This design was run with a modified .lib file in place of the original IHP SG13G2 PDK's. Gate delays, capacitances and power were changed (see the excerpt below), so these are not the results of the original IHP SG13G2. The PDK's .lef, .gds and wire RC files are unchanged.

**src/rtl/zxdma_pkg.sv**
```systemverilog
// Shared types and constants for the ZX-bus DMA engine.
package zxdma_pkg;

   localparam int ZXDMA_ADDR_W = 21;

   localparam logic [1:0] REG_ALO  = 2'd0;
   localparam logic [1:0] REG_AMID = 2'd1;
   localparam logic [1:0] REG_AHI  = 2'd2;
   localparam logic [1:0] REG_STAT = 2'd3;

   typedef enum logic [2:0] {
      IDLE,
      RD_REQ,
      RD_HOLD,
      WR_HOLD,
      WR_REQ
   } state_t;

endpackage

```
**src/rtl/zxdma_sync_edge.sv**
```systemverilog
// Multi-flop synchronizer for an asynchronous ZX strobe with rise/fall pulses
// taken from the two oldest (fully settled) flops.
module zxdma_sync_edge #(
   parameter int SYNC_DEPTH = 3
) (
   input  logic cpu_clock,
   input  logic rst_n,
   input  logic i_async,
   output logic o_rise,
   output logic o_fall
);

   logic [SYNC_DEPTH-1:0] r_sync;

   always_ff @(posedge cpu_clock or negedge rst_n) begin
      if (!rst_n) begin
         r_sync <= '0;
      end else begin
         r_sync <= {r_sync[SYNC_DEPTH-2:0], i_async};
      end
   end

   assign o_rise = (r_sync[SYNC_DEPTH-1:SYNC_DEPTH-2] == 2'b01);
   assign o_fall = (r_sync[SYNC_DEPTH-1:SYNC_DEPTH-2] == 2'b10);

endmodule

```
**src/rtl/zxdma_engine.sv**
```systemverilog
// Turns each ZX DMA-window memory cycle into one NGS memory byte transfer
// using an auto-incrementing address counter programmed by the NGS CPU.
module zxdma_engine
   import zxdma_pkg::*;
#(
   parameter int ADDR_W     = ZXDMA_ADDR_W,
   parameter int SYNC_DEPTH = 3
) (
   input  logic              cpu_clock,
   input  logic              rst_n,
   input  logic              dma_on,
   input  logic              zx_dmaread,
   input  logic              zx_dmawrite,
   input  logic [7:0]        zx_data_written,
   output logic              wait_ena,
   output logic [7:0]        dma_data_toberead,
   input  logic              reg_wr,
   input  logic [1:0]        reg_sel,
   input  logic [7:0]        reg_din,
   output logic [7:0]        reg_dout,
   output logic              mem_req,
   output logic              mem_rnw,
   output logic [ADDR_W-1:0] mem_addr,
   output logic [7:0]        mem_wd,
   input  logic [7:0]        mem_rd,
   input  logic              mem_ack,
   output logic              busy
);

   state_t              r_state;
   state_t              w_next;
   logic                w_rd_rise, w_rd_fall, w_wr_rise, w_wr_fall;
   logic                w_inc, w_start_rd, w_start_wr, w_latch_rd;
   logic [ADDR_W-1:0]   r_cnt;
   logic [ADDR_W-1:0]   w_cnt_next;
   logic [23:0]         w_cnt_pad;
   logic [ADDR_W-1:0]   r_mem_addr;
   logic                r_mem_rnw;
   logic [7:0]          r_mem_wd;
   logic [7:0]          r_rd_data;

   zxdma_sync_edge #(.SYNC_DEPTH(SYNC_DEPTH)) u_sync_rd (
      .cpu_clock (cpu_clock),
      .rst_n     (rst_n),
      .i_async   (zx_dmaread),
      .o_rise    (w_rd_rise),
      .o_fall    (w_rd_fall)
   );

   zxdma_sync_edge #(.SYNC_DEPTH(SYNC_DEPTH)) u_sync_wr (
      .cpu_clock (cpu_clock),
      .rst_n     (rst_n),
      .i_async   (zx_dmawrite),
      .o_rise    (w_wr_rise),
      .o_fall    (w_wr_fall)
   );

   always_ff @(posedge cpu_clock or negedge rst_n) begin
      if (!rst_n) begin
         r_state <= IDLE;
      end else begin
         r_state <= w_next;
      end
   end

   // Losing dma_on in a HOLD state abandons the cycle; in a REQ state the
   // memory transaction is always allowed to finish first.
   always_comb begin
      w_next     = r_state;
      w_inc      = 1'b0;
      w_start_rd = 1'b0;
      w_start_wr = 1'b0;
      w_latch_rd = 1'b0;
      case (r_state)
         IDLE: begin
            if (dma_on && w_rd_rise) begin
               w_next     = RD_REQ;
               w_start_rd = 1'b1;
            end else if (dma_on && w_wr_rise) begin
               w_next = WR_HOLD;
            end
         end
         RD_REQ: begin
            if (mem_ack) begin
               w_latch_rd = 1'b1;
               w_next     = dma_on ? RD_HOLD : IDLE;
            end
         end
         RD_HOLD: begin
            if (!dma_on) begin
               w_next = IDLE;
            end else if (w_rd_fall) begin
               w_inc  = 1'b1;
               w_next = IDLE;
            end
         end
         WR_HOLD: begin
            if (!dma_on) begin
               w_next = IDLE;
            end else if (w_wr_fall) begin
               w_start_wr = 1'b1;
               w_next     = WR_REQ;
            end
         end
         WR_REQ: begin
            if (mem_ack) begin
               w_inc  = 1'b1;
               w_next = IDLE;
            end
         end
         default: w_next = IDLE;
      endcase
   end

   // A CPU register write overrides only its own byte of the incremented value.
   always_comb begin
      w_cnt_next = w_inc ? (r_cnt + ADDR_W'(1)) : r_cnt;
      if (reg_wr) begin
         case (reg_sel)
            REG_ALO:  w_cnt_next[7:0]         = reg_din;
            REG_AMID: w_cnt_next[15:8]        = reg_din;
            REG_AHI:  w_cnt_next[ADDR_W-1:16] = reg_din[ADDR_W-17:0];
            default:  ;
         endcase
      end
   end

   always_ff @(posedge cpu_clock or negedge rst_n) begin
      if (!rst_n) begin
         r_cnt      <= '0;
         r_mem_addr <= '0;
         r_mem_rnw  <= 1'b1;
         r_mem_wd   <= '0;
         r_rd_data  <= '0;
      end else begin
         r_cnt <= w_cnt_next;
         if (w_start_rd) begin
            r_mem_addr <= r_cnt;
            r_mem_rnw  <= 1'b1;
         end
         if (w_start_wr) begin
            r_mem_addr <= r_cnt;
            r_mem_rnw  <= 1'b0;
            r_mem_wd   <= zx_data_written;
         end
         if (w_latch_rd) begin
            r_rd_data <= mem_rd;
         end
      end
   end

   assign w_cnt_pad = 24'(r_cnt);

   always_comb begin
      case (reg_sel)
         REG_ALO:  reg_dout = w_cnt_pad[7:0];
         REG_AMID: reg_dout = w_cnt_pad[15:8];
         REG_AHI:  reg_dout = w_cnt_pad[23:16];
         default:  reg_dout = {7'b0, busy};
      endcase
   end

   // WAIT is pre-armed while idle so the ZX is caught as soon as its cycle starts.
   assign wait_ena = rst_n && dma_on && ((r_state == IDLE) || (r_state == RD_REQ));
   assign mem_req  = (r_state == RD_REQ) || (r_state == WR_REQ);
   assign busy     = (r_state != IDLE);

   assign mem_rnw           = r_mem_rnw;
   assign mem_addr          = r_mem_addr;
   assign mem_wd            = r_mem_wd;
   assign dma_data_toberead = r_rd_data;

endmodule

```
**config.mk**
```make
export PLATFORM = ihp-sg13g2
export DESIGN_NAME = zxdma_engine
export DESIGN_NICKNAME = d
export VERILOG_FILES = /design/src/rtl/zxdma_pkg.sv /design/src/rtl/zxdma_sync_edge.sv /design/src/rtl/zxdma_engine.sv
export SDC_FILE = /design/constraint.sdc
export NUM_CORES = 1
export LEC_CHECK = 0
export ABC_AREA = 1
export BUFFER_PORTS_ARGS = -buffer_cell sg13g2_buf_4
export CORE_ASPECT_RATIO = 1.25
export CORE_MARGIN = 25
export CORE_UTILIZATION = 49
export CTS_CLUSTER_SIZE = 8
export DETAILED_ROUTE_END_ITERATION = 6
export LIB_FILES = /design/modified/sg13g2_stdcell_typ_1p20V_25C.lib
export PLACE_DENSITY = 0.82
export SYNTH_ARGS = -nofsm -noshare
export SYNTH_HDL_FRONTEND = slang
export SYNTH_HIERARCHICAL = 1
export SYNTH_SLANG_ARGS = --single-unit
```
**constraint.sdc**
```tcl
create_clock -name cpu_clock -period 1.2 [get_ports cpu_clock]
set_input_delay 0.18 -clock cpu_clock [delete_from_list [all_inputs] [get_ports cpu_clock]]
set_output_delay 0.18 -clock cpu_clock [all_outputs]
set_load 0.01 [all_outputs]
```
**ihp-sg13g2_excerpts/config.mk**
```make
# Excerpt of ihp-sg13g2/config.mk
# A value set with ?= is a default, which the design's own settings replace.
export DONT_USE_CELLS += \
sg13g2_lgcp_1 \
sg13g2_sighold \
sg13g2_slgcp_1 \
sg13g2_dfrbp_2
export IO_PLACER_V ?= Metal2
export IO_PLACER_H ?= Metal3
export CORE_MARGIN ?= 17.5
export PLACE_DENSITY ?= 0.65
export MIN_ROUTING_LAYER    ?= Metal2
export MAX_ROUTING_LAYER    ?= Metal5
```
**ihp-sg13g2_excerpts/tech.lef**
```lef
# Excerpt of ihp-sg13g2/lef/sg13g2_tech.lef
LAYER Metal1
  TYPE ROUTING ;
  DIRECTION HORIZONTAL ;
  PITCH 0.42 ;
  WIDTH 0.16 ;
END Metal1
LAYER Metal2
  TYPE ROUTING ;
  DIRECTION VERTICAL ;
  PITCH 0.48 ;
  WIDTH 0.20 ;
END Metal2
LAYER Metal3
  TYPE ROUTING ;
  DIRECTION HORIZONTAL ;
  PITCH 0.42 ;
  WIDTH 0.20 ;
END Metal3
LAYER Metal4
  TYPE ROUTING ;
  DIRECTION VERTICAL ;
  PITCH 0.48 ;
  WIDTH 0.20 ;
END Metal4
LAYER Metal5
  TYPE ROUTING ;
  DIRECTION HORIZONTAL ;
  PITCH 0.42 ;
  WIDTH 0.20 ;
END Metal5
# Excerpt of ihp-sg13g2/lef/sg13g2_stdcell.lef
SITE CoreSite
  CLASS CORE ;
  SIZE 0.48 BY 3.78 ;
END CoreSite
```
**ihp-sg13g2_excerpts/setRC.tcl**
```tcl
# Excerpt of ihp-sg13g2/setRC.tcl
# kohm/um and pF/um, for estimates until the routed wires are extracted.
set_layer_rc -layer Metal2 -resistance 2.53519E-03 -capacitance 1.69121E-04
set_layer_rc -layer Metal3 -resistance 1.54329E-03 -capacitance 1.82832E-04
set_layer_rc -layer Metal4 -resistance 6.31424E-04 -capacitance 1.66454E-04
set_layer_rc -layer Metal5 -resistance 6.84051E-04 -capacitance 8.57431E-05
set_wire_rc -signal -resistance 2.07259E-03 -capacitance 1.73072E-04
set_wire_rc -clock -resistance 2.48603E-03 -capacitance 1.44812E-04
```
**ihp-sg13g2_excerpts/modified/cells.lib**
```liberty
/* modified .lib (not the original values) */
/* Excerpt of the modified library that the flow read. Cells: for some kinds of gate, the type with
   the most instances after synthesis (run 1). It also covers part of the worst setup path after
   layout (run 1). Delay tables are given for some arcs of that path, cut to the rows and columns
   near its slews and loads. Of an arc's conditions, only those that set its delay on the path are
   kept. Further tables are examples, with their first few index points only. Everything else is
   left out. */
/* /design/modified/sg13g2_stdcell_typ_1p20V_25C.lib (modified) */
library (sg13g2_stdcell_typ_1p20V_25C) {
  delay_model : table_lookup;
  capacitive_load_unit (1,pf);
  leakage_power_unit : "1pW";
  time_unit : "1ns";
  voltage_unit : "1V";
  nom_voltage : 1.2;
  power_lut_template (POWER_7x7ds1) {
    variable_1 : input_transition_time;
    variable_2 : total_output_net_capacitance;
  }
  lu_table_template (TIMING_DELAY_7x7ds1) {
    variable_1 : input_net_transition;
    variable_2 : total_output_net_capacitance;
  }
  power_lut_template (passive_POWER_7x1ds1) {
    variable_1 : input_transition_time;
  }
  cell (sg13g2_a21oi_1) {
    area : 9.072;
    cell_leakage_power : 123.635;
    pin (Y) {
      direction : "output";
      function : "!((A1*A2)+B1)";
      max_capacitance : 0.3;
      timing () {
        related_pin : "A1";
        timing_sense : negative_unate;
        timing_type : combinational;
        cell_rise (TIMING_DELAY_7x7ds1) {
          index_1 ("0.0186, 0.0966");
          index_2 ("0.001, 0.0234");
          values ( \
            "0.0788091, 0.300221", \
            "0.122048, 0.354752" \
          );
        }
      }
    }
    pin (A1) {
      direction : "input";
      capacitance : 0.00313448;
    }
    pin (A2) {
      direction : "input";
      capacitance : 0.00317147;
    }
    pin (B1) {
      direction : "input";
      capacitance : 0.00299342;
    }
  }
  cell (sg13g2_buf_2) {
    area : 9.072;
    cell_leakage_power : 201.515;
    pin (X) {
      direction : "output";
      function : "A";
      max_capacitance : 0.6;
      timing () {
        related_pin : "A";
        timing_sense : positive_unate;
        timing_type : combinational;
        cell_fall (TIMING_DELAY_7x7ds1) {
          index_1 ("0.0186, 0.0966");
          index_2 ("0.001, 0.0468, 0.078");
          values ( \
            "0.0592163, 0.118891, 0.152975", \
            "0.0944088, 0.155345, 0.189511" \
          );
        }
      }
    }
    pin (A) {
      direction : "input";
      capacitance : 0.00243591;
    }
  }
  cell (sg13g2_buf_8) {
    area : 23.5872;
    pin (X) {
      direction : "output";
      function : "A";
      max_capacitance : 2.4;
      timing () {
        related_pin : "A";
        timing_sense : positive_unate;
        timing_type : combinational;
        cell_rise (TIMING_DELAY_7x7ds1) {
          index_1 ("0.0186, 0.0966");
          index_2 ("0.001, 0.1872");
          values ( \
            "0.0541943, 0.12485", \
            "0.0908681, 0.162664" \
          );
        }
      }
    }
    pin (A) {
      direction : "input";
      capacitance : 0.00796618;
    }
  }
  cell (sg13g2_dfrbpq_1) {
    area : 48.9888;
    cell_leakage_power : 760.669;
    pin (Q) {
      direction : "output";
      function : "IQ";
      max_capacitance : 0.3;
    }
    pin (CLK) {
      direction : "input";
      capacitance : 0.00249271;
      internal_power () {
        rise_power (passive_POWER_7x1ds1) {
          index_1 ("0.0186, 0.0966");
          values ( \
            "0.00883744, 0.0085284" \
          );
        }
      }
    }
    pin (D) {
      direction : "input";
      capacitance : 0.00127766;
    }
    pin (RESET_B) {
      direction : "input";
      capacitance : 0.00457799;
    }
    ff (IQ,IQN) {
      clear : "RESET_B'";
      clocked_on : "CLK";
      next_state : "D";
    }
  }
  cell (sg13g2_dfrbpq_2) {
    area : 50.8032;
    pin (Q) {
      direction : "output";
      function : "IQ";
      max_capacitance : 0.6;
      timing () {
        related_pin : "CLK";
        timing_sense : non_unate;
        timing_type : rising_edge;
        cell_fall (TIMING_DELAY_7x7ds1) {
          index_1 ("0.0186, 0.0966");
          index_2 ("0.001, 0.0468");
          values ( \
            "0.175136, 0.240627", \
            "0.214592, 0.280008" \
          );
        }
      }
    }
    pin (CLK) {
      direction : "input";
      capacitance : 0.00250115;
    }
    pin (D) {
      direction : "input";
      capacitance : 0.00128095;
    }
    pin (RESET_B) {
      direction : "input";
      capacitance : 0.00461765;
    }
    ff (IQ,IQN) {
      clear : "RESET_B'";
      clocked_on : "CLK";
      next_state : "D";
    }
  }
  cell (sg13g2_inv_1) {
    area : 5.4432;
    cell_leakage_power : 63.6332;
    pin (Y) {
      direction : "output";
      function : "!(A)";
      max_capacitance : 0.3;
    }
    pin (A) {
      direction : "input";
      capacitance : 0.00220794;
    }
  }
  cell (sg13g2_inv_2) {
    area : 7.2576;
    pin (Y) {
      direction : "output";
      function : "!(A)";
      max_capacitance : 0.6;
      timing () {
        related_pin : "A";
        timing_sense : negative_unate;
        timing_type : combinational;
        cell_fall (TIMING_DELAY_7x7ds1) {
          index_1 ("0.0966, 0.174");
          index_2 ("0.001, 0.0468");
          values ( \
            "0.0513272, 0.175874", \
            "0.0644433, 0.226785" \
          );
        }
      }
    }
    pin (A) {
      direction : "input";
      capacitance : 0.00436966;
    }
  }
  cell (sg13g2_mux2_1) {
    area : 18.144;
    cell_leakage_power : 416.313;
    pin (X) {
      direction : "output";
      function : "(!S*A0)+(S*A1)";
      max_capacitance : 0.3;
      timing () {
        related_pin : "A0";
        timing_sense : positive_unate;
        timing_type : combinational;
        cell_rise (TIMING_DELAY_7x7ds1) {
          index_1 ("0.0186, 0.0966, 0.174");
          index_2 ("0.001, 0.0234, 0.039");
          values ( \
            "0.113533, 0.215019, 0.278809", \
            "0.164568, 0.266532, 0.330461", \
            "0.199297, 0.302544, 0.366679" \
          );
        }
      }
      internal_power () {
        related_pin : "S";
        rise_power (POWER_7x7ds1) {
          index_1 ("0.0186, 0.0966, 0.174");
          index_2 ("0.001, 0.0234");
          values ( \
            "0.00816909, 0.00851163", \
            "0.00808689, 0.00841206", \
            "0.00805881, 0.00832026" \
          );
        }
      }
    }
    pin (A0) {
      direction : "input";
      capacitance : 0.00239127;
    }
    pin (A1) {
      direction : "input";
      capacitance : 0.00248076;
    }
    pin (S) {
      direction : "input";
      capacitance : 0.00434327;
    }
  }
  cell (sg13g2_nand2_1) {
    area : 7.2576;
    cell_leakage_power : 84.4954;
    pin (Y) {
      direction : "output";
      function : "!(A*B)";
      max_capacitance : 0.3;
      timing () {
        related_pin : "A";
        timing_sense : negative_unate;
        timing_type : combinational;
        cell_rise (TIMING_DELAY_7x7ds1) {
          index_1 ("0.0186, 0.0966, 0.174");
          index_2 ("0.001, 0.0234, 0.039");
          values ( \
            "0.0222636, 0.0851231, 0.127494", \
            "0.0428315, 0.126923, 0.170805", \
            "0.0530957, 0.160042, 0.209165" \
          );
        }
      }
      internal_power () {
        related_pin : "B";
        rise_power (POWER_7x7ds1) {
          index_1 ("0.0186, 0.0966");
          index_2 ("0.001, 0.0234");
          values ( \
            "0.00234014, 0.00251714", \
            "0.00215713, 0.00235383" \
          );
        }
      }
    }
    pin (A) {
      direction : "input";
      capacitance : 0.00253962;
    }
    pin (B) {
      direction : "input";
      capacitance : 0.00262075;
    }
  }
  cell (sg13g2_nor2_1) {
    area : 7.2576;
    cell_leakage_power : 79.6066;
    pin (Y) {
      direction : "output";
      function : "!(A+B)";
      max_capacitance : 0.3;
    }
    pin (A) {
      direction : "input";
      capacitance : 0.00294946;
    }
    pin (B) {
      direction : "input";
      capacitance : 0.00283149;
    }
  }
  cell (sg13g2_nor3_2) {
    area : 16.3296;
    pin (Y) {
      direction : "output";
      function : "!(A+B+C)";
      max_capacitance : 0.6;
      timing () {
        related_pin : "B";
        timing_sense : negative_unate;
        timing_type : combinational;
        cell_rise (TIMING_DELAY_7x7ds1) {
          index_1 ("0.0186, 0.0966, 0.174");
          index_2 ("0.001, 0.0468");
          values ( \
            "0.077637, 0.323274", \
            "0.107092, 0.358186", \
            "0.124566, 0.38961" \
          );
        }
      }
    }
    pin (A) {
      direction : "input";
      capacitance : 0.0055869;
    }
    pin (B) {
      direction : "input";
      capacitance : 0.00557925;
    }
    pin (C) {
      direction : "input";
      capacitance : 0.00540469;
    }
  }
  cell (sg13g2_o21ai_1) {
    area : 9.072;
    cell_leakage_power : 239.35;
    pin (Y) {
      direction : "output";
      function : "!((A1+A2)*B1)";
      max_capacitance : 0.3;
      timing () {
        related_pin : "B1";
        timing_sense : negative_unate;
        timing_type : combinational;
        when : "(!A1 * A2)";
        cell_rise (TIMING_DELAY_7x7ds1) {
          index_1 ("0.0186, 0.0966");
          index_2 ("0.001, 0.0234, 0.039");
          values ( \
            "0.039317, 0.155795, 0.234227", \
            "0.074988, 0.220884, 0.301021" \
          );
        }
      }
    }
    pin (A1) {
      direction : "input";
      capacitance : 0.0030344;
    }
    pin (A2) {
      direction : "input";
      capacitance : 0.00300654;
    }
    pin (B1) {
      direction : "input";
      capacitance : 0.00288867;
    }
  }
  cell (sg13g2_or2_2) {
    area : 10.8864;
    cell_leakage_power : 255.541;
    pin (X) {
      direction : "output";
      function : "(A+B)";
      max_capacitance : 0.6;
      timing () {
        related_pin : "A";
        timing_sense : positive_unate;
        timing_type : combinational;
        cell_rise (TIMING_DELAY_7x7ds1) {
          index_1 ("0.0186, 0.0966");
          index_2 ("0.001, 0.0468, 0.078");
          values ( \
            "0.0665774, 0.138187, 0.181841", \
            "0.108122, 0.1805, 0.224137" \
          );
        }
      }
    }
    pin (A) {
      direction : "input";
      capacitance : 0.00206312;
    }
    pin (B) {
      direction : "input";
      capacitance : 0.00191825;
    }
  }
  cell (sg13g2_xnor2_1) {
    area : 14.5152;
    cell_leakage_power : 336.947;
    pin (Y) {
      direction : "output";
      function : "!(A^B)";
      max_capacitance : 0.3;
      timing () {
        related_pin : "A";
        timing_sense : non_unate;
        timing_type : combinational;
        cell_rise (TIMING_DELAY_7x7ds1) {
          index_1 ("0.0186, 0.0966");
          index_2 ("0.001, 0.0234");
          values ( \
            "0.0810502, 0.277758", \
            "0.122087, 0.325689" \
          );
        }
      }
    }
    pin (A) {
      direction : "input";
      capacitance : 0.00556557;
    }
    pin (B) {
      direction : "input";
      capacitance : 0.00503743;
    }
  }
}
```
(results with the modified .lib)
Word-level counts from Yosys, hierarchy flattened. Cells that the tools add are included.

Flip-flop bits (word level): 68. Input port bits: 33. Word-level logic and storage cells: 65.

Add/subtract/negate cells: 1. Equal/unequal tests: 15. Muxes and demuxes: 30. Reduce and logical (&&, ||, !) cells: 11.

Operator list (count): $mux 21 (4); $mux 3 (8); $pmux 8 s3 (1); $add 21x1->21 const B (1); $mux 8 (2); $pmux 3 s5 (1); $mux 1 (11); $eq 2x1->1 const B (3); $eq 2x2->1 const B (3); $eq 3x2->1 const B (2); $ne 3x2->1 const B (2); $mux 5 (1); $reduce_and 5->1 (1); $logic_and 1x1->1 (4); $ne 2x2->1 const B (2); $eq 3x1->1 const B (1); $eq 3x3->1 const B (1); $logic_not 3->1 (1); $ne 3x3->1 const B (1); $reduce_bool 3->1 (1); $logic_not 2->1 (1); $logic_or 1x1->1 (2); $mux 2 (1); $pmux 1 s2 (1); $reduce_bool 2->1 (1).

Logic depth before layout (Yosys ltp). Gate-level depths: netlist (run 1).

Word-level depth: 7. Mapped depth: 12. Mapped depth without buffers: 12.

By module. Netlist (run 1), hierarchy kept.

By module, submodules not included: zxdma_engine (instances 1, cells each 333, area an instance 5445.0 um^2, sequential area each 3037.3 um^2); zxdma_sync_edge (instances 2, cells each 7, area an instance 186.9 um^2, sequential area each 147.0 um^2).

Least setup slack after synthesis (run 1). OpenSTA, ideal clock, no wires.

Path type: register to register. Start point: register r_state[2]. End point: register r_cnt[20]. Setup time: 123 ps. Arrival: 1024 ps. Required time: 1077 ps. Slack: 53 ps. Cell stages (with the launch flop): 10. Path buffers: 0. Clock period less this slack: 1147 ps. Cell sequence: dfrbpq_1 -> nor2_2 -> nand3_1 -> nand2_2 -> nand4_1 -> nor2b_2 -> nand4_1 -> nand2_1 -> nand3_1 -> nand2_1.

Longest elaborated chain between the ends: 5. Elaborated cells on any way between the ends: 6. Those cells by class: eq/ne (2); mux (4).

RTL lines: start: declaration (line zxdma_engine.sv:30) `state_t r_state;`; start signal: assignment (line zxdma_engine.sv:62) `r_state <= w_next;`; $eq 3x3->1 or $eq 3x2->1 (tied branches) (line zxdma_engine.sv:74) `case (r_state)`; $pmux 1 s2 (*) (line zxdma_engine.sv:74); $mux 21 (*) (line zxdma_engine.sv:117) `w_cnt_next = w_inc ? (r_cnt + ADDR_W'(1)) : r_cnt;`; $mux 5 (line zxdma_engine.sv:119) `case (reg_sel)`; $mux 21 (*) (line zxdma_engine.sv:118) `if (reg_wr) begin`; via w_cnt_next[20] (line zxdma_engine.sv:35) `logic [ADDR_W-1:0] w_cnt_next;`; end signal: assignment (line zxdma_engine.sv:136) `r_cnt <= w_cnt_next;`; end: declaration (line zxdma_engine.sv:34) `logic [ADDR_W-1:0] r_cnt;`.

Mark *: on every way through the listed nets, which the timed path passes. The rest lies on a longest branch. A chain may end at the register's enable or synchronous reset.

Worst setup path in the final report (run 1).
Start point: register r_state[2]. End point: output mem_req.

Longest elaborated chain between the ends: 2. Elaborated cells on any way between the ends: 3. Those cells by class: eq/ne (2); reduce/logical (1).

RTL lines: $eq 3x1->1 or $eq 3x3->1 (tied branches) (line zxdma_engine.sv:165) `assign mem_req = (r_state == RD_REQ) || (r_state == WR_REQ);`; $logic_or 1x1->1 (*) (line zxdma_engine.sv:165); end: declaration (line zxdma_engine.sv:21) `output logic mem_req,`.

Mark *: on every way between the ends. The rest lies on a longest branch, timed or not.

Cells and area after synthesis (run 1), for the excerpt's cell types.
Cells by type: dfrbpq_1 (count 68, total area 3331.2 um^2); nand2_1 (count 65, total area 471.7 um^2); inv_1 (count 39, total area 212.3 um^2); o21ai_1 (count 26, total area 235.9 um^2); nor2_1 (count 22, total area 159.7 um^2); mux2_1 (count 21, total area 381.0 um^2); a21oi_1 (count 17, total area 154.2 um^2); inv_2 (count 7, total area 50.8 um^2); buf_2 (count 3, total area 27.2 um^2); nor3_2 (count 2, total area 32.7 um^2); xnor2_1 (count 1, total area 14.5 um^2); or2_2 (count 1, total area 10.9 um^2); types not in the excerpt (14) (count 75, total area 736.6 um^2); all cells (count 347, total area 5818.8 um^2).

Cell delays on the worst setup path of the routed design (run 1). Loads are pin plus wire capacitance. Wire resistance can move a delay away from a plain table lookup.

Path type: register to output. Launch clock arrival: 0.3060 ns.

Arc by arc: dfrbpq_2 (timing arc CLK->Q, edges rise->fall, input wire delay 0.0000 ns, input slew 0.0301 ns, fanout 4, load 0.0200 pF, cell delay 0.2079 ns); buf_2 (timing arc A->X, edges fall->fall, input wire delay 0.0005 ns, input slew 0.0455 ns, fanout 3, load 0.0200 pF, cell delay 0.0961 ns); nor3_2 (timing arc B->Y, edges fall->rise, input wire delay 0.0003 ns, input slew 0.0416 ns, fanout 2, load 0.0087 pF, cell delay 0.1280 ns); inv_2 (timing arc A->Y, edges rise->fall, input wire delay 0.0001 ns, input slew 0.1119 ns, fanout 2, load 0.0085 pF, cell delay 0.0754 ns); o21ai_1 (timing arc B1->Y, edges fall->rise, input wire delay 0.0001 ns, input slew 0.0503 ns, fanout 2, load 0.0093 pF, cell delay 0.1012 ns); buf_1 (timing arc A->X, edges rise->rise, input wire delay 0.0001 ns, input slew 0.1877 ns, fanout 1, load 0.0113 pF, cell delay 0.1331 ns); buf_8 (timing arc A->X, edges rise->rise, input wire delay 0.0001 ns, input slew 0.0566 ns, fanout 1, load 0.0179 pF, cell delay 0.0785 ns).

Arrival: 1.1277 ns. Required time: 1.0200 ns. Slack: -0.1077 ns.

(results with the modified .lib)
==> run metrics, run 1 <==
status finished, violations left; failing checks fanout limit, setup timing; Setup violations, final 18; Tightest Pin Transition 257 ps; clock buffer depth 2; clock transition at the registers of the reported paths 30 ps; Avg Inst Size Synth 16.8 µm²; Hold Crit Depth 3; critical path data arrival time 1130 ps; all-layer global routing usage 7.62%; Reg2Reg Setup Slack -90 ps; clock skew 9.61 ps; synthesized area 5820 µm²; initial DRC count 201; WL per Instance 26.7 µm; initial antenna violation count 0; Clk Latency, worst-skew pair 310 ps; htree depth 4; Hold Fails Final Rpt 0; VDD IR max 13000 µV; Max-Cap Viols 0; via/cell ratio 5.82; I/O pin total 82; Synth Register Bits 68; WL Metal3 5.96 mm; Metal4 wire length 767 µm; routability cong. 0.560; Critical path origin r_state[2]; Worst setup SP type flop; DRT Metal2 WL 7.62 mm; Finished Cell Area 8580 µm²; max-fanout violation count 1; Slew Limit Fails 0; TritonCTS clock tree done; reg2reg start r_state[2]; Cell Area, Placed 7390 µm²; endpoint type of the worst setup path output port; Port Buffers 81; Well Taps 0; Sink Count 68; number of global-route vias before repair 3092; cts bufs inserted 17; Leak 422 nW; worst hold-check path type in -> reg; total iterations of the first detailed-routing run 4; Initial Util 51.2%; final WL 14.3 mm; DRC viols 0; post-route ant nets 0; period utilization 109%; core area 11400 µm²; relative slew slack 89.7%; worst-case reg-to-reg path depth 11; critical path type reg -> out; NumNets Final 560; pin count of the biggest net entering global routing 17; Critical Path RT 1020 ps; synthesized net count 380; Vias 3128; Fill cells 461; final worst slack -108 ps; Achievable Freq 765 MHz; hold path endpoint r_cnt[17]; Rows 31; area grow syn2layout 47.5%; Yosys cell types 26; Die ar. 25300 µm²; hold path startpoint reg_din[1]; layout cell share with drive strength beyond 1 39.9%; sequential fraction of the synthesis area 57.2%; Root Buffer buf_4; reg2reg end r_cnt[20]; Tmin final 1310 ps; Ys Warns 5; Finished Core Util 75.5%; antenna diode count 0; power per cell area 994 nW/µm²; Final HPWL DP 10.5 mm; CP max FO 4; Die H 172 µm; first-pass GRT wire length 21.2 mm; synthesized instance count 347; die width 147 µm; RSZ-0062 raised after global routing yes; GR Overflow Total 0
cell type report:
type	count	area (µm²)	share of cell area, %
multi-input combinational	223	2300	26.8
clock buffer	29	501	5.84
sequential	68	3340	38.9
inverter	49	323	3.76
timing repair buffer	168	2120	24.7
what timing repair did:
action / 4_1_cts / 5_1_grt
setup buffers: 20 / 11
endpoints found under the hold margin: 2 / 0
hold buffers: 2 / 0
gates cloned: 0 / 0
pin swaps: 9 / 18
endpoints found under the setup margin: 29 / 55
resized for setup: 24 / 62
state kept, by name, summed over array words and instances, names as in the netlist:
signal,count
u_sync_rd/r_sync,3
dma_data_toberead,8
mem_wd,8
u_sync_wr/r_sync,3
r_cnt,21
r_state,3
mem_addr,21
mem_rnw,1
synth_stat cells:
| cell type | count | share of area, % |
|---|---|---|
| nand3b_1 | 4 | 0.87 |
| nor2b_2 | 1 | 0.22 |
| nor2_2 | 7 | 1.3 |
| buf_2 | 3 | 0.47 |
| nor4_1 | 1 | 0.19 |
| o21ai_1 | 26 | 4.1 |
| nor3_1 | 5 | 0.78 |
| inv_2 | 7 | 0.87 |
| nand2_2 | 3 | 0.56 |
| buf_1 | 3 | 0.37 |
| a21oi_1 | 17 | 2.7 |
| nor2b_1 | 2 | 0.31 |
| xnor2_1 | 1 | 0.25 |
| mux2_1 | 21 | 6.5 |
| buf_4 | 1 | 0.25 |
| nor2_1 | 22 | 2.7 |
| dfrbpq_1 | 68 | 57 |
| nand4_1 | 5 | 0.94 |
| a21o_1 | 1 | 0.22 |
| nand2b_1 | 9 | 1.4 |
| inv_1 | 39 | 3.6 |
| or2_2 | 1 | 0.19 |
| nor3_2 | 2 | 0.56 |
| inv_4 | 3 | 0.56 |
| nand2_1 | 65 | 8.1 |
| nand3_1 | 30 | 4.7 |
per-stage QoR:
step / power (W) / cells / hold WS [ps] / setup TNS (ps) / setup WS, ps
after floorplan: 0.00438 / 347 / 193 / 0 / 52.9
after global placement: 0.00583 / 477 / 193 / -37.2 / -10.6
after detailed placement: 0.00590 / 477 / 193 / -292 / -64.1
after CTS: 0.00821 / 527 / 18.5 / -337 / -72.3
after global routing: 0.00894 / 537 / 11.3 / -3910 / -202
final: 0.00853 / 537 / 41.4 / -962 / -108
power by group:
group	internal, W	switching, W
Clock	0.00150	0.000601
Combinational	0.00174	0.00109
Sequential	0.00329	0.000309
Total	0.00653	0.00200
logic make-up (layout without fill, tap and decap cells):
group           Yosys count  count (layout)  share of synthesized area, %
xor+xnor                  1               1                         0.249
buf+inv                  56             246                          6.17
flops                    68              68                          57.2
mux                      21              21                          6.55
simple gates            157             157                          22.9
compound gates           44              44                          6.92
critical path, cell delays in order (launching register included):
cell and delay (ps):
dfrbpq_2 210, buf_2 100, nor3_2 130, inv_2 80, o21ai_1 100, buf_1 130
buf_8 80
worst max path at each step:
stage | end | slack, ps
after detailed placement | r_state[1] | -60
final | mem_req | -110
after global routing | mem_req | -200
after floorplan | r_cnt[20] | 50
after CTS | mem_req | -70
after global placement | r_cnt[7] | -10
layer usage:
metal,track usage [%],part of all wire [%]
Metal4,0,5.3
Metal2,20.3,53
Metal3,11.3,42
Metal5,0,0
cells in the final DEF (no fill, tap or decap):
cell	instances
nand3b_1	4
nor3_1	3
nor2b_1	2
or2_2	1
inv_2	16
nor2_2	18
buf_8	28
dfrbpq_1	62
nor4_1	1
xnor2_1	1
inv_1	28
nand2_2	16
o21ai_1	26
buf_1	61
nor3_2	4
dlygate4sd3_1	2
nand3_1	30
nand2b_1	9
inv_4	5
buf_16	2
a21oi_2	13
nand4_1	5
a21oi_1	4
nor2_1	11
buf_4	82
buf_2	22
nand2_1	52
mux2_1	21
nor2b_2	1
dfrbpq_2	6
a21o_1	1
(Power assumes the default switching activity.)
==> run 2, diff against run 1 <==
==> constraint.sdc (replaced) <==
create_clock -name cpu_clock -period 1.2 [get_ports cpu_clock]
set_input_delay 0.06 -clock cpu_clock [delete_from_list [all_inputs] [get_ports cpu_clock]]
set_output_delay 0.06 -clock cpu_clock [all_outputs]
set_load 0.01 [all_outputs]
(results with the modified .lib)
==> run 2 against run 1 <==
Cell count is 4.1% higher. Critical path depth grew 6. Worst setup slack worse by 41 ps. Register-to-register slack worse by 60 ps. The run still ends with fanout limit, setup timing unresolved. Highest routed layer unchanged. First-iteration DRC count up 12%. Sequential share of layout area fell by 1.8 points. Die area did not move.
==> run metrics, run 2 (synthesis results as in run 1) <==
Well Taps 0 (unchanged); VDD IR max 9230 µV (-29%); critical path data arrival time 1540 ps (+410 ps); Slew Limit Fails 0 (unchanged); worst hold-check path type in -> reg; Die H 172 µm (unchanged); Root Buffer buf_4; total iterations of the first detailed-routing run 4 (unchanged); layout cell share with drive strength beyond 1 39.7% (-0.14 points); die width 147 µm (unchanged); Leak 386 nW (-8.5%); Tightest Pin Transition 215 ps (-42.6 ps); Rows 31 (unchanged); reg2reg start r_state[0]; most frequent cells in the layout 84 x buf_4, 63 x dfrbpq_1, 61 x buf_1; final WL 15.7 mm (+9.5%); Final HPWL DP 10.6 mm (+0.53%); DRC viols 0 (unchanged); Port Buffers 81 (unchanged); final worst slack -149 ps (-41.3 ps); Achievable Freq 741 MHz (-3.1%); power after layout 0.00865 W (+1.4%); TritonCTS clock tree done; commonest non-fill, non-tap cell in the layout buf_4; initial antenna violation count 0 (unchanged); relative slew slack 91.4% (+1.7 points); Tmin final 1350 ps (+41.3 ps); failing checks fanout limit, setup timing; WL per Instance 28.1 µm (+5.2%); area grow syn2layout 54.4%; first-pass GRT wire length 22.2 mm (+4.9%); Hold Fails Final Rpt 0 (unchanged); Critical Path RT 1390 ps (+370 ps); Setup violations, final 37 (+19); number of global-route vias before repair 3223 (+4.2%); post-route ant nets 0 (unchanged); clock buffer depth 2 (unchanged); Clk Latency, worst-skew pair 310 ps (about the same); Die ar. 25300 µm² (unchanged); pin count of the biggest net entering global routing 17 (unchanged); Sink Count 68 (unchanged); clock transition at the registers of the reported paths 30 ps (about the same); core area 11400 µm² (unchanged); critical path type reg -> reg; max-fanout violation count 1 (unchanged); via/cell ratio 5.78 (-0.83%); Critical path origin r_state[0]; Max-Cap Viols 0 (unchanged); I/O pin total 82 (unchanged); power per cell area 963 nW/µm² (-3.2%); CP max FO 3 (-1); routability cong. 0.559 (about the same); Initial Util 51.2% (unchanged); htree depth 4 (unchanged); cts bufs inserted 17 (unchanged); status finished, violations left; RSZ-0062 raised after global routing yes; endpoint type of the worst setup path flop; GR Overflow Total 0 (unchanged); clock skew 6.26 ps (-3.35 ps); hold path startpoint reg_din[5]; initial DRC count 225 (+12%); all-layer global routing usage 8.12% (+0.49 points); setup TNS -2130 ps (-1170 ps); NumNets Final 582 (+3.9%); antenna diode count 0 (unchanged); period utilization 112% (+3.4 points); Vias 3229 (+3.2%); Worst setup SP type flop
==> run 2: changes by cell type in the layout (fill, tap and decap cells not counted), moves of 5 or more <==
cell / previous run / this run
inv_1: 28 / 33
inv_2: 16 / 11
nor2_1: 11 / 4
dlygate4sd3_1: 2 / 25
nor2_2: 18 / 25
==> run 2: repair_timing <==
item,4_1_cts,5_1_grt
resized for setup,21,73
pin swaps,6,15
setup buffers,10,18
hold endpoints to repair,24,2
hold buffers,23,2
cloned,0,0
setup endpoints to repair,40,52
==> run 2: area by class of cell <==
type                    count  area [µm²]
clock buffers              29         501
fillers                   412        2380
inverters                  49         314
multi-input cells         223        2360
flip-flops and latches     68        3340
repair buffers            190        2460
==> run 2: report_power, final <==
| part | internal [W] | switching, W | total (W) |
|---|---|---|---|
| combinational | 0.00175 | 0.00113 | 0.00288 |
| clock | 0.00150 | 0.000635 | 0.00213 |
| sequential | 0.00329 | 0.000343 | 0.00364 |
| total | 0.00654 | 0.00211 | 0.00865 |
==> run 2: worst max-delay path, stage by stage, from the launching register on <==
cell and delay (ps):
dfrbpq_2 210, inv_4 50, nand4_1 190, nand2_2 90, buf_1 80, nand2_2 60, inv_4 60, nand3_1 100
nor2b_2 100, nand4_1 130, nand2_1 50, nand2b_1 60, nand2_2 30
==> run 2: final timing paths <==
kind	endpoint	slack [ps]	cells after the start
worst max-delay path	r_cnt[18]	-150	12
worst min-delay path	r_cnt[5]	20	3
worst max register to register	r_cnt[18]	-150	12
worst min register to register	u_sync_wr/r_sync[1]	200	0
max in group asynchronous	r_cnt[2]	440	4
min in group asynchronous	mem_addr[17]	320	2
==> run 2: per-stage QoR <==
stage | util, % | hold WS, ps | instances | instance area [µm²] | worst slack, ps
final | 79.1 | 17.5 | 559 | 8980 | -149
after global routing | 79.1 | 7.82 | 559 | 8980 | -263
after CTS | 74.2 | 3.15 | 541 | 8430 | -41.5
after detailed placement | 65.1 | 153 | 479 | 7400 | -107
after global placement | 65.1 | 152 | 479 | 7400 | -0.259
after floorplan | - | 93.8 | 347 | 5820 | 52.9
==> run 2: layer usage <==
layer   routed length, µm  global-route usage (%)  part of all wire (%)  vias to the layer above
Metal1                  -                       -                     -                     1612
Metal2               8750                    22.3                    56                     1495
Metal3               6080                    11.2                    39                      122
Metal4                876                   0.368                   5.6                        0
Metal5                  0                       0                     0                        -
==> run 3, diff against run 2 <==
Settings changed: MAX_ROUTING_LAYER from default to Metal4.
(results with the modified .lib)
==> run 3 against run 2 <==
The flow still finishes with violations (fanout limit, setup timing). Critical path depth did not move. Highest routed layer unchanged. Via count rose by 1.1%. Fmax fell by 2.0%. Design area did not move. Die area did not move. Wire length barely moved.
==> run metrics, run 3 (synthesis results as in run 1) <==
via/cell ratio 5.84 (+1.1%); Die ar. 25300 µm² (unchanged); total iterations of the first detailed-routing run 4 (unchanged); commonest non-fill, non-tap cell in the layout buf_4; RSZ-0062 raised after global routing yes; Tightest Pin Transition 220 ps (+4.66 ps); post-route ant nets 0 (unchanged); layout cell share with drive strength beyond 1 39.7% (unchanged); power per cell area 963 nW/µm² (about the same); Tmin final 1380 ps (+27.4 ps); setup TNS -2380 ps (-247 ps); all-layer global routing usage 11.3% (+3.2 points); Inst Count DP 479 (unchanged); Clk Latency, worst-skew pair 320 ps (about the same); DRC viols 0 (unchanged); NumNets Final 582 (unchanged); initial DRC count 212 (-5.8%); clock skew 6.17 ps (-0.0834 ps); Hold WS 15.1 ps (-2.36 ps); Slew Limit Fails 0 (unchanged); final std cells w/o fill 559 (unchanged); first-pass GRT wire length 22.3 mm (+0.45%); Rows 31 (unchanged); number of global-route vias before repair 3238 (+0.47%); Vias 3266 (+1.1%); CP max FO 3 (unchanged); Die H 172 µm (unchanged); Well Taps 0 (unchanged); initial antenna violation count 0 (unchanged); period utilization 115% (+2.3 points); max-fanout violation count 1 (unchanged); Fill cells 413 (+0.24%); GR Overflow Total 0 (unchanged); htree depth 4 (unchanged); Root Buffer buf_4; clock buffer depth 2 (unchanged); pin count of the biggest net entering global routing 17 (unchanged); critical path data arrival time 1570 ps (+30 ps); critical path type reg -> reg; area grow syn2layout 54.4% (unchanged); Sink Count 68 (unchanged); Initial Util 51.2% (unchanged); Metal4 wire length 979 µm (+12%); routability cong. 0.697 (+25%); die width 147 µm (unchanged); clock transition at the registers of the reported paths 30 ps (about the same); status finished, violations left; Critical Path RT 1390 ps (about the same); Worst setup SP type flop; WL Metal3 6.08 mm (about the same); Leak 386 nW (unchanged); TritonCTS clock tree done; failing checks fanout limit, setup timing; VDD IR max 9250 µV (+0.20%); cts bufs inserted 17 (unchanged); most frequent cells in the layout 84 x buf_4, 63 x dfrbpq_1, 61 x buf_1; worst hold-check path type in -> reg; Port Buffers 81 (unchanged); relative slew slack 91.2% (-0.19 points); Setup violations, final 37 (unchanged); worst slack, placed -107 ps (unchanged); I/O pin total 82 (unchanged); core area 11400 µm² (unchanged); antenna diode count 0 (unchanged); final WL 15.7 mm (about the same); Achievable Freq 727 MHz (-2.0%); final worst slack -176 ps (-27.4 ps); Final HPWL DP 10.6 mm (unchanged); WL per Instance 28.1 µm (about the same); Hold Fails Final Rpt 0 (unchanged); DRT Metal2 WL 8.64 mm (-1.3%); Max-Cap Viols 0 (unchanged); endpoint type of the worst setup path flop
run 3: final cells by class:
cell class                      instances  area, µm²  share of cell area, %
Sequential cell                        68       3340                   37.2
Timing Repair Buffer                  190       2460                   27.4
Multi-Input combinational cell        223       2360                   26.3
Clock buffer                           29        501                   5.57
Inverter                               49        314                   3.49
run 3: worst paths after layout:
path                       cells after the start  slack [ps]                  end           startpoint
max                                           12        -180            r_cnt[18]           r_state[0]
min                                            3          20             r_cnt[5]           reg_din[5]
min in group asynchronous                      2         320            r_cnt[19]                rst_n
max in group asynchronous                      4         450             r_cnt[2]                rst_n
max reg2reg                                   12        -180            r_cnt[18]           r_state[0]
min reg2reg                                    0         200  u_sync_wr/r_sync[1]  u_sync_wr/r_sync[0]
run 3: critical path: stages, from the launching register on:
cell and delay [ps]:
dfrbpq_2 210, inv_4 40, nand4_1 210, nand2_2 100, buf_1 90, nand2_2 60, inv_4 60, nand3_1 100
nor2b_2 100, nand4_1 140, nand2_1 60, nand2b_1 60, nand2_2 30
run 3: through the flow:
stage / utilization (%) / total power (W) / area, µm²
2_1_floorplan: - / 0.00438 / 5820
3_3_place_gp: 65.1 / 0.00583 / 7400
3_5_place_dp: 65.1 / 0.00589 / 7400
4_1_cts: 74.2 / 0.00821 / 8430
5_1_grt: 79.1 / 0.00906 / 8980
6_report: 79.1 / 0.00865 / 8980
run 3: repair_timing:
action	4_1_cts	5_1_grt
pin swaps	6	15
setup buffers	10	18
setup endpoints to repair	40	52
gates resized for setup	21	73
cloned	0	0
hold buffers	23	2
endpoints found under the hold margin	24	2
run 3: routing by layer:
| layer | share of wire (%) | GRT usage [%] |
|---|---|---|
| Metal5 | 0 | - |
| Metal3 | 39 | 11.2 |
| Metal4 | 6.2 | 0.442 |
| Metal2 | 55 | 22.3 |
run 3: power by group:
group	total, W	switching, W	internal (W)
Clock	0.00214	0.000636	0.00150
Sequential	0.00363	0.000339	0.00329
Combinational	0.00288	0.00113	0.00175
Total	0.00865	0.00211	0.00654
